File: config.mk
export PLATFORM = ihp-sg13g2
export DESIGN_NAME = io_port_bank
export DESIGN_NICKNAME = d
export VERILOG_FILES = /design/src/rtl/io_port_bank.sv
export SDC_FILE = /design/constraint.sdc
export NUM_CORES = 1
export LEC_CHECK = 0
export BUFFER_PORTS_ARGS = -buffer_cell sg13g2_buf_4
export CAP_MARGIN = 40
export CORE_MARGIN = 24
export CORE_UTILIZATION = 59
export CTS_BUF_LIST = sg13g2_buf_4 sg13g2_buf_8
export CTS_CLUSTER_DIAMETER = 100
export CTS_CLUSTER_SIZE = 7
export DETAILED_ROUTE_END_ITERATION = 8
export PLACE_DENSITY = 0.89
export SYNTH_ARGS = -nofsm -noshare
export SYNTH_HDL_FRONTEND = slang
export SYNTH_SLANG_ARGS = --single-unit
File: constraint.sdc
create_clock -name clk -period 3.15 [get_ports clk]
set_input_delay 0.945 -clock clk [delete_from_list [all_inputs] [get_ports clk]]
set_output_delay 0.945 -clock clk [all_outputs]
set_load 0.005 [all_outputs]
File: src/rtl/io_port_bank.sv
// Memory-mapped I/O bank: latched output ports, synchronised input ports, sticky
// per-input change flags (W1C) and a maskable, registered interrupt.
module io_port_bank #(
  parameter int unsigned       DATA_W      = 8,
  parameter int unsigned       ADDR_W      = 8,
  parameter int unsigned       NUM_OUT     = 2,
  parameter int unsigned       NUM_IN      = 2,
  parameter logic [ADDR_W-1:0] BASE_ADDR   = 8'hF0,
  parameter int unsigned       SYNC_STAGES = 2
) (
  input  logic                      clk,
  input  logic                      rst,
  input  logic [ADDR_W-1:0]         cpuAddr,
  input  logic [DATA_W-1:0]         cpuWrData,
  input  logic                      cpuWrEn,
  output logic [DATA_W-1:0]         cpuRdData,
  output logic                      hit,
  input  logic [NUM_IN*DATA_W-1:0]  inPorts,
  output logic [NUM_OUT*DATA_W-1:0] outPorts,
  output logic                      irq
);

  localparam int unsigned WIN = NUM_OUT + NUM_IN + 2;
  localparam logic [ADDR_W-1:0] WinA = ADDR_W'(WIN);
  localparam logic [ADDR_W-1:0] ChgA = ADDR_W'(NUM_OUT + NUM_IN);
  localparam logic [ADDR_W-1:0] IenA = ADDR_W'(NUM_OUT + NUM_IN + 1);

  if (NUM_IN < 1 || NUM_IN > DATA_W) begin : gBadNumIn
    $error("io_port_bank: NUM_IN must be 1..DATA_W");
  end
  if (NUM_OUT < 1 || NUM_OUT > 8) begin : gBadNumOut
    $error("io_port_bank: NUM_OUT must be 1..8");
  end
  if (SYNC_STAGES < 2) begin : gBadSync
    $error("io_port_bank: SYNC_STAGES must be >= 2");
  end
  if (longint'(BASE_ADDR) + longint'(WIN) > (longint'(1) << ADDR_W)) begin : gBadWin
    $error("io_port_bank: register window exceeds the address space");
  end

  logic [ADDR_W-1:0] off;
  logic              wrHit;

  logic [SYNC_STAGES-1:0][NUM_IN*DATA_W-1:0] syncQ;
  logic [NUM_IN-1:0][DATA_W-1:0]             syncIn, prevIn;
  logic [NUM_OUT-1:0][DATA_W-1:0]            outQ, outD;
  logic [NUM_IN-1:0]                         chgQ, chgD, chgSet, chgClr, ienQ, ienD;
  logic                                      irqQ;

  assign off    = cpuAddr - BASE_ADDR;
  assign hit    = (cpuAddr >= BASE_ADDR) && (off < WinA);
  assign wrHit  = hit & cpuWrEn;
  assign syncIn = syncQ[SYNC_STAGES-1];

  always_comb begin
    outD   = outQ;
    ienD   = ienQ;
    chgClr = '0;
    chgSet = '0;
    if (wrHit) begin
      for (int unsigned k = 0; k < NUM_OUT; k++) begin
        if (off == ADDR_W'(k)) outD[k] = cpuWrData;
      end
      if (off == ChgA) chgClr = cpuWrData[NUM_IN-1:0];
      if (off == IenA) ienD = cpuWrData[NUM_IN-1:0];
    end
    for (int unsigned k = 0; k < NUM_IN; k++) begin
      chgSet[k] = |(syncIn[k] ^ prevIn[k]);
    end
    // A new change on the clearing edge survives the W1C.
    chgD = (chgQ & ~chgClr) | chgSet;
  end

  always_comb begin
    cpuRdData = '0;
    if (hit) begin
      for (int unsigned k = 0; k < NUM_OUT; k++) begin
        if (off == ADDR_W'(k)) cpuRdData = outQ[k];
      end
      for (int unsigned k = 0; k < NUM_IN; k++) begin
        if (off == ADDR_W'(NUM_OUT + k)) cpuRdData = syncIn[k];
      end
      if (off == ChgA) cpuRdData[NUM_IN-1:0] = chgQ;
      if (off == IenA) cpuRdData[NUM_IN-1:0] = ienQ;
    end
  end

  always_ff @(posedge clk or negedge rst) begin
    if (!rst) begin
      syncQ  <= '0;
      prevIn <= '0;
      outQ   <= '0;
      chgQ   <= '0;
      ienQ   <= '0;
      irqQ   <= 1'b0;
    end else begin
      syncQ  <= {syncQ[SYNC_STAGES-2:0], inPorts};
      prevIn <= syncIn;
      outQ   <= outD;
      chgQ   <= chgD;
      ienQ   <= ienD;
      // Built from the registered flags, so irq trails CHG/IEN by one edge.
      irqQ   <= |(chgQ & ienQ);
    end
  end

  assign outPorts = outQ;
  assign irq      = irqQ;

endmodule

==> run metrics, run 1 <==
GRT Util Overall=0.0611; critical path's slowest cell=buf_1; Detailed Routing Iterations Pass 1=4; largest net degree at the start of global routing=17; kind of critical path=in2out; Synth Area per Inst=27.0 um^2; Clock Tree Buf Depth=2; worst-path cell chain=buf_4 -> nand3b_1 -> nor4_1 -> buf_1 -> nand2_1 -> o21ai_1 -> buf_4; clock latency on the worst-skew pair=330 ps; global-route wire length before repair=12.4 mm; Synth area leaders=dfrbpq_1 72%, mux2_1 10%, xor2_1 4.9%, nor2b_1 1.7%, mux4_1 1.6%; PwrDens=318 nW/um^2; GPL Wtd Cong=0.597; CP delay by family, top=simple AND/OR/NAND/NOR gates; Mapped Area=4730 um^2; # resized after CTS=0; share of cells above drive strength 1=0.289; max_cap viols=0; Hold WC Path Type=reg2reg; Slew @ Worst Pin=529 ps; full die area=18900 um^2; Slew Limit Fails=0; multi-input combinational cell area=1280 um^2; Starting Density=0.609; DIE WIDTH=138 um; worst path required time=2200 ps; max-fanout violation count=1; min cycle time layout=2730 ps; Wirelength per Cell=29.2 um; post-synthesis sequential element count=69; setup TNS=0 ps; CTS clk-pin slew, worst paths=30 ps; Final Util=0.785; Port-buffer cells=60; DP HPWL=6.17 mm; Crit Path Max Fanout=6; Worst slew margin=0.789; Crit path largest cell delay=170 ps; Starting DRT DRC Count=110; cell taking the most area after synthesis=dfrbpq_1; leak pwr=160 nW; YS warnings=1; Post-CTS Hold Fix Bufs=0; setup violators final=0; Routed WL=7.87 mm; initial antenna violation count=0; core box area=7760 um^2; VDD IR max=2250 uV; Yosys top cell area share=0.715; status=finished, violations left; Syn Inst Count=175; n_diodes=0; Fmax=367 MHz; routed via count=1555; total of fill cells in the finished design=286; # Taps=0; CTS tree=done; CTS buffer count=17; Die Y=138 um; H-tree depth=4; most used cell along the critical path=buf_4; Final period util=0.865; WP data arrival=1780 ps; sequential-to-total area share from yosys stat=0.715; DR vias/cell=5.76; Root Buffer=buf_4; Worst Skew=3.36 ps; row cnt=23; # clock sinks=69; crit end category=primary output; Worst setup SP type=input port; Distinct cells, synth=20; post-CTS setup buffers=0; P&R area growth vs syn=28.9%; Fin. Hold Viols=0; failing checks=max-fanout violations; CP bufs+invs=3; global route overflow=0; Post-route DRC=0; ANT nets after route=0; net count after synthesis=210; RSZ-0062 raised after global routing=false; number of global-route vias before repair=1747; Layout Nets=296; IO Pins=61; Sequential Area=3380 um^2
==> stage by stage <==
step	hold WS, ps	instances	setup slack [ps]	power (mW)	instance area, um^2
floorplan	184	175	636	1.26	4730
global placement	184	242	506	1.32	5640
detailed placement	184	242	475	1.32	5640
CTS	193	270	429	1.95	6090
global route	194	270	371	2.00	6090
finish	193	270	424	1.94	6090
==> worst paths after layout <==
path | startpoint | endpoint | slack, ps | depth (start not counted)
setup reg to reg | syncIn[0] | chgQ[0] | 2400 | 3
setup / recovery | cpuAddr[3] | cpuRdData[3] | 420 | 7
min in group asynchronous | rst | syncQ[0] | 800 | 1
hold / removal | syncQ[12] | syncIn[12] | 190 | 0
max in group asynchronous | rst | outPorts[9] | 1590 | 4
hold reg to reg | syncQ[12] | syncIn[12] | 190 | 0
==> worst register-to-register path, stage by stage, from the launching register on <==
cell      delay (ps)
dfrbpq_1         190
xor2_1           120
nor4_1           210
nand3_1          110
==> cells in the mapped netlist, drive strengths merged <==
library cell,number
nor2b,9
nand3,5
o21ai,8
dfrbpq,69
inv,2
mux2,26
nand2,8
nor2,4
or4,1
a21oi,7
nor4,6
a22oi,3
xor2,16
buf,7
nand3b,1
mux4,2
or2,1
==> metal layers <==
| metal | routed length, um | global-route usage | vias up |
|---|---|---|---|
| Metal4 | 69 | 0 | 0 |
| Metal1 | - | - | 849 |
| Metal2 | 4210 | 0.152 | 686 |
| Metal5 | 0 | 0 | - |
| Metal3 | 3600 | 0.0982 | 20 |
==> flip-flops by register name, indices dropped and copies added, names as in the netlist <==
name,flops
syncIn,16
chgQ,2
syncQ,16
irq,1
outPorts,16
ienQ,2
prevIn,16
==> cells in the final DEF, fill, tap and decap left out, drive strengths merged <==
master,count
nor2b,9
nand2,8
dfrbpq,69
mux2,26
nand3,5
nor4,6
nand3b,1
or2,1
a22oi,3
mux4,2
or4,1
a21oi,7
buf,91
nor2,4
inv,13
xor2,16
o21ai,8
==> logic make-up (layout without fill, tap and decap cells) <==
| kind of cell | after synthesis | count (layout) | synth area share |
|---|---|---|---|
| AOI/OAI and AO/OA | 18 | 18 | 0.0357 |
| xor gates and xnor gates | 16 | 16 | 0.0491 |
| buffers and inverters | 9 | 104 | 0.0150 |
| DFF | 69 | 69 | 0.715 |
| muxes | 28 | 28 | 0.116 |
| and+or+nand+nor | 35 | 35 | 0.0691 |
==> area by class of cell <==
cell class	instances	share of cell area
clock buffer	17	0.0643
clock inverter	11	0.00983
inverter	2	0.00179
multi-input combinational	97	0.209
sequential	69	0.555
timing repair buffer	74	0.160
==> power breakdown <==
| group | switching, mW | internal (mW) |
|---|---|---|
| combinational | 0.0360 | 0.0559 |
| clock | 0.232 | 0.392 |
| sequential | 0.0147 | 1.21 |
| total | 0.283 | 1.65 |
Note: power is estimated with default switching activity, not from simulation.
==> run 2, diff against run 1 <==
--- a/config.mk
+++ b/config.mk
@@ -5,15 +5,16 @@
 export SDC_FILE = /design/constraint.sdc
 export NUM_CORES = 1
 export LEC_CHECK = 0
+export ABC_AREA = 1
 export BUFFER_PORTS_ARGS = -buffer_cell sg13g2_buf_4
 export CAP_MARGIN = 40
 export CORE_MARGIN = 24
-export CORE_UTILIZATION = 59
+export CORE_UTILIZATION = 50
 export CTS_BUF_LIST = sg13g2_buf_4 sg13g2_buf_8
 export CTS_CLUSTER_DIAMETER = 100
 export CTS_CLUSTER_SIZE = 7
 export DETAILED_ROUTE_END_ITERATION = 8
-export PLACE_DENSITY = 0.89
+export PLACE_DENSITY = 0.79
 export SYNTH_ARGS = -nofsm -noshare
 export SYNTH_HDL_FRONTEND = slang
 export SYNTH_SLANG_ARGS = --single-unit
==> constraint.sdc (replaced) <==
create_clock -name clk -period 2.3 [get_ports clk]
set_input_delay 0.69 -clock clk [delete_from_list [all_inputs] [get_ports clk]]
set_output_delay 0.69 -clock clk [all_outputs]
set_load 0.005 [all_outputs]
==> run 2 against run 1 <==
Effect of this change: the run still ends with max-fanout violations unresolved; area after synthesis increased by 3.4%; global-route usage is 0.42 points lower; clock power rose by 36%; first-iteration DRC count decreased by 16%; sequential power grew 34%; critical endpoint is now cpuRdData[1]; largest cell class unchanged; highest routed layer unchanged.
==> run metrics, run 2 <==
hold endpoint=syncIn[12]; row cnt=25 (+8.7%); full die area=21600 um^2 (+14%); Tot Pwr=2.59 mW (+33%); Starting Density=0.525 (-0.0835); Final period util=0.962; failing checks=max-fanout violations; Slew @ Worst Pin=211 ps (-318 ps); Hold Crit Start=syncQ[12]; leak pwr=231 nW (+45%); R2R Setup Slk=1460 ps (-940 ps); commonest cells after routing, fill and taps aside=69 x dfrbpq_1, 61 x buf_4, 42 x nand2_1; WP data arrival=1520 ps (-260 ps); status=finished, violations left; cell taking the most area after synthesis=dfrbpq_1; DIE WIDTH=147 um (+6.8%); Final Util=0.684 (-0.101); post-synthesis sequential element count=69 (unchanged); Slew Limit Fails=0 (unchanged); Syn Inst Count=244 (+39%); dpl ws=49.1 ps (-426 ps); Mapped Area=4890 um^2 (+3.4%); max-fanout violation count=1 (unchanged); CTS buffer count=17 (unchanged); share of cells above drive strength 1=0.263 (-0.0262); Hold WC Path Type=reg2reg; Starting DRT DRC Count=92 (-16%); Root Buffer=buf_4; Clock Tree Buf Depth=2 (unchanged); Yosys top cell area share=0.692 (-0.0234); sequential-to-total area share from yosys stat=0.692 (-0.0234); # Taps=0 (unchanged); Port-buffer cells=60 (unchanged); P&R area growth vs syn=30.2%; net count after synthesis=279 (+33%); global route overflow=0 (unchanged); Worst Skew=3.67 ps (+0.313 ps); CTS clk-pin slew, worst paths=30 ps (about the same); initial antenna violation count=0 (unchanged); global-route wire length before repair=13.4 mm (+7.4%); setup violators final=0 (unchanged); Fin. Hold Viols=0 (unchanged); Crit Path Max Fanout=3 (-3); Synth area leaders=dfrbpq_1 69%, nand2_1 6.2%, o21ai_1 3.9%, inv_1 2.8%, a21oi_1 2.4%; routed length on Metal2=4.27 mm (+1.6%); worst-case reg-to-reg path depth=5 (+2); DR vias/cell=5.50 (-4.5%); GRT Util Overall=0.0568 (-0.00420); RSZ-0062 raised after global routing=false; Worst Hold Depth=0 (unchanged); Distinct cells, synth=22 (+10%); Post-route DRC=0 (unchanged); reg-to-reg endpoint=chgQ[0]; PnR worst setup slack=87.0 ps (-337 ps); commonest non-fill, non-tap cell in the layout=dfrbpq_1; Metal4 Track Usage GR=0 (unchanged); H-tree depth=4 (unchanged); setup TNS=0 ps (unchanged); # clock sinks=69 (unchanged); PwrDens=406 nW/um^2 (+28%); Metal2 GRT Util=0.134 (-0.0178); Worst setup SP type=input port; crit end category=primary output; Metal3 Resource Use GR=0.0969 (-0.00128); CTS tree=done; kind of critical path=in2out; GR peak layer=Metal2; core box area=9300 um^2 (+20%); RR Startpoint=syncIn[0]; Fmax=452 MHz; Die Y=147 um (+6.8%); Detailed Routing Iterations Pass 1=4 (unchanged); max_cap viols=0 (unchanged); IO Pins=61 (unchanged); clock latency on the worst-skew pair=330 ps (about the same); DP HPWL=6.86 mm (+11%); Synth Area per Inst=20.0 um^2 (-26%); YS warnings=1 (unchanged); largest net degree at the start of global routing=17 (unchanged); Layout Nets=380 (+28%); Inst Count DP=323 (+33%); Metal3 wire len=4.08 mm (+13%); Metal4 WL post-DR=186 um (+170%); VDD IR max=4380 uV (+95%); most frequent cell after synthesis=dfrbpq_1; worst path required time=1610 ps (-590 ps); n_diodes=0 (unchanged); routed via count=1947 (+25%); Wirelength per Cell=24.1 um (-17%); min cycle time layout=2210 ps; number of global-route vias before repair=2046 (+17%); synth cell count leaders=69 x dfrbpq_1, 42 x nand2_1, 25 x inv_1; post-route insts no fill=354 (+31%); GPL Wtd Cong=0.553 (-7.4%); ANT nets after route=0 (unchanged); Routed WL=8.54 mm (+8.5%); Worst slew margin=0.916 (+0.127); ys flop type=dfrbpq_1
-- run 2: worst max-delay path by stage --
stage                           from  cells after the start           end  slack, ps
final                     cpuAddr[7]                     10  cpuRdData[1]         90
after CTS                 cpuAddr[2]                     10  cpuRdData[3]         50
after global routing      cpuAddr[2]                     10  cpuRdData[3]          6
after global placement    cpuAddr[7]                      9  cpuRdData[1]         50
after floorplan           cpuAddr[2]                      8  cpuRdData[1]        240
after detailed placement  cpuAddr[7]                      9  cpuRdData[1]         50
-- run 2: cell type report --
class,instances,area (um^2)
fill,446,2940
multi-input combinational,145,1320
clock buffer,17,392
sequential,69,3380
clock inverter,11,59.9
timing repair buffer,86,1070
inverter,26,143
-- run 2: kinds of logic after synthesis --
| logic type | count (synthesis) | share of synthesized area |
|---|---|---|
| buffers and inverters | 30 | 0.0401 |
| DFF | 69 | 0.692 |
| xor gates and xnor gates | 10 | 0.0297 |
| AOI/OAI and AO/OA | 37 | 0.0698 |
| and+or+nand+nor | 98 | 0.169 |
-- run 2: report_power, final --
part           switching, mW  internal [mW]
combinational         0.0396         0.0490
clock                  0.317          0.537
sequential            0.0123           1.63
-- run 2: metal layers --
metal   part of all wire  up-vias
Metal1                 -     1051
Metal3              0.48       39
Metal2              0.50      857
Metal5                 0        -
Metal4             0.022        0
-- run 2: what timing repair did --
action / in CTS / in global routing
hold endpoints to repair: 0 / 0
hold buffers: 0 / 0
resized for setup: 0 / 2
endpoints found under the setup margin: 0 / 8
setup buffers: 0 / 3
-- run 2: worst max-delay path, cell delays in order --
cell and delay, ps:
buf_4 70, nand2_2 60, nor3_2 160, nand2_2 100, nor2_2 90, buf_1 90, nand2_1 50, nor2b_1 80
nand2_1 50, buf_4 90
-- run 2: stage by stage --
step	cell area, um^2	hold slack, ps
2_1_floorplan	4890	184
3_3_place_gp	5880	184
3_5_place_dp	5880	184
4_1_cts	6330	192
5_1_grt	6360	198
6_report	6360	192
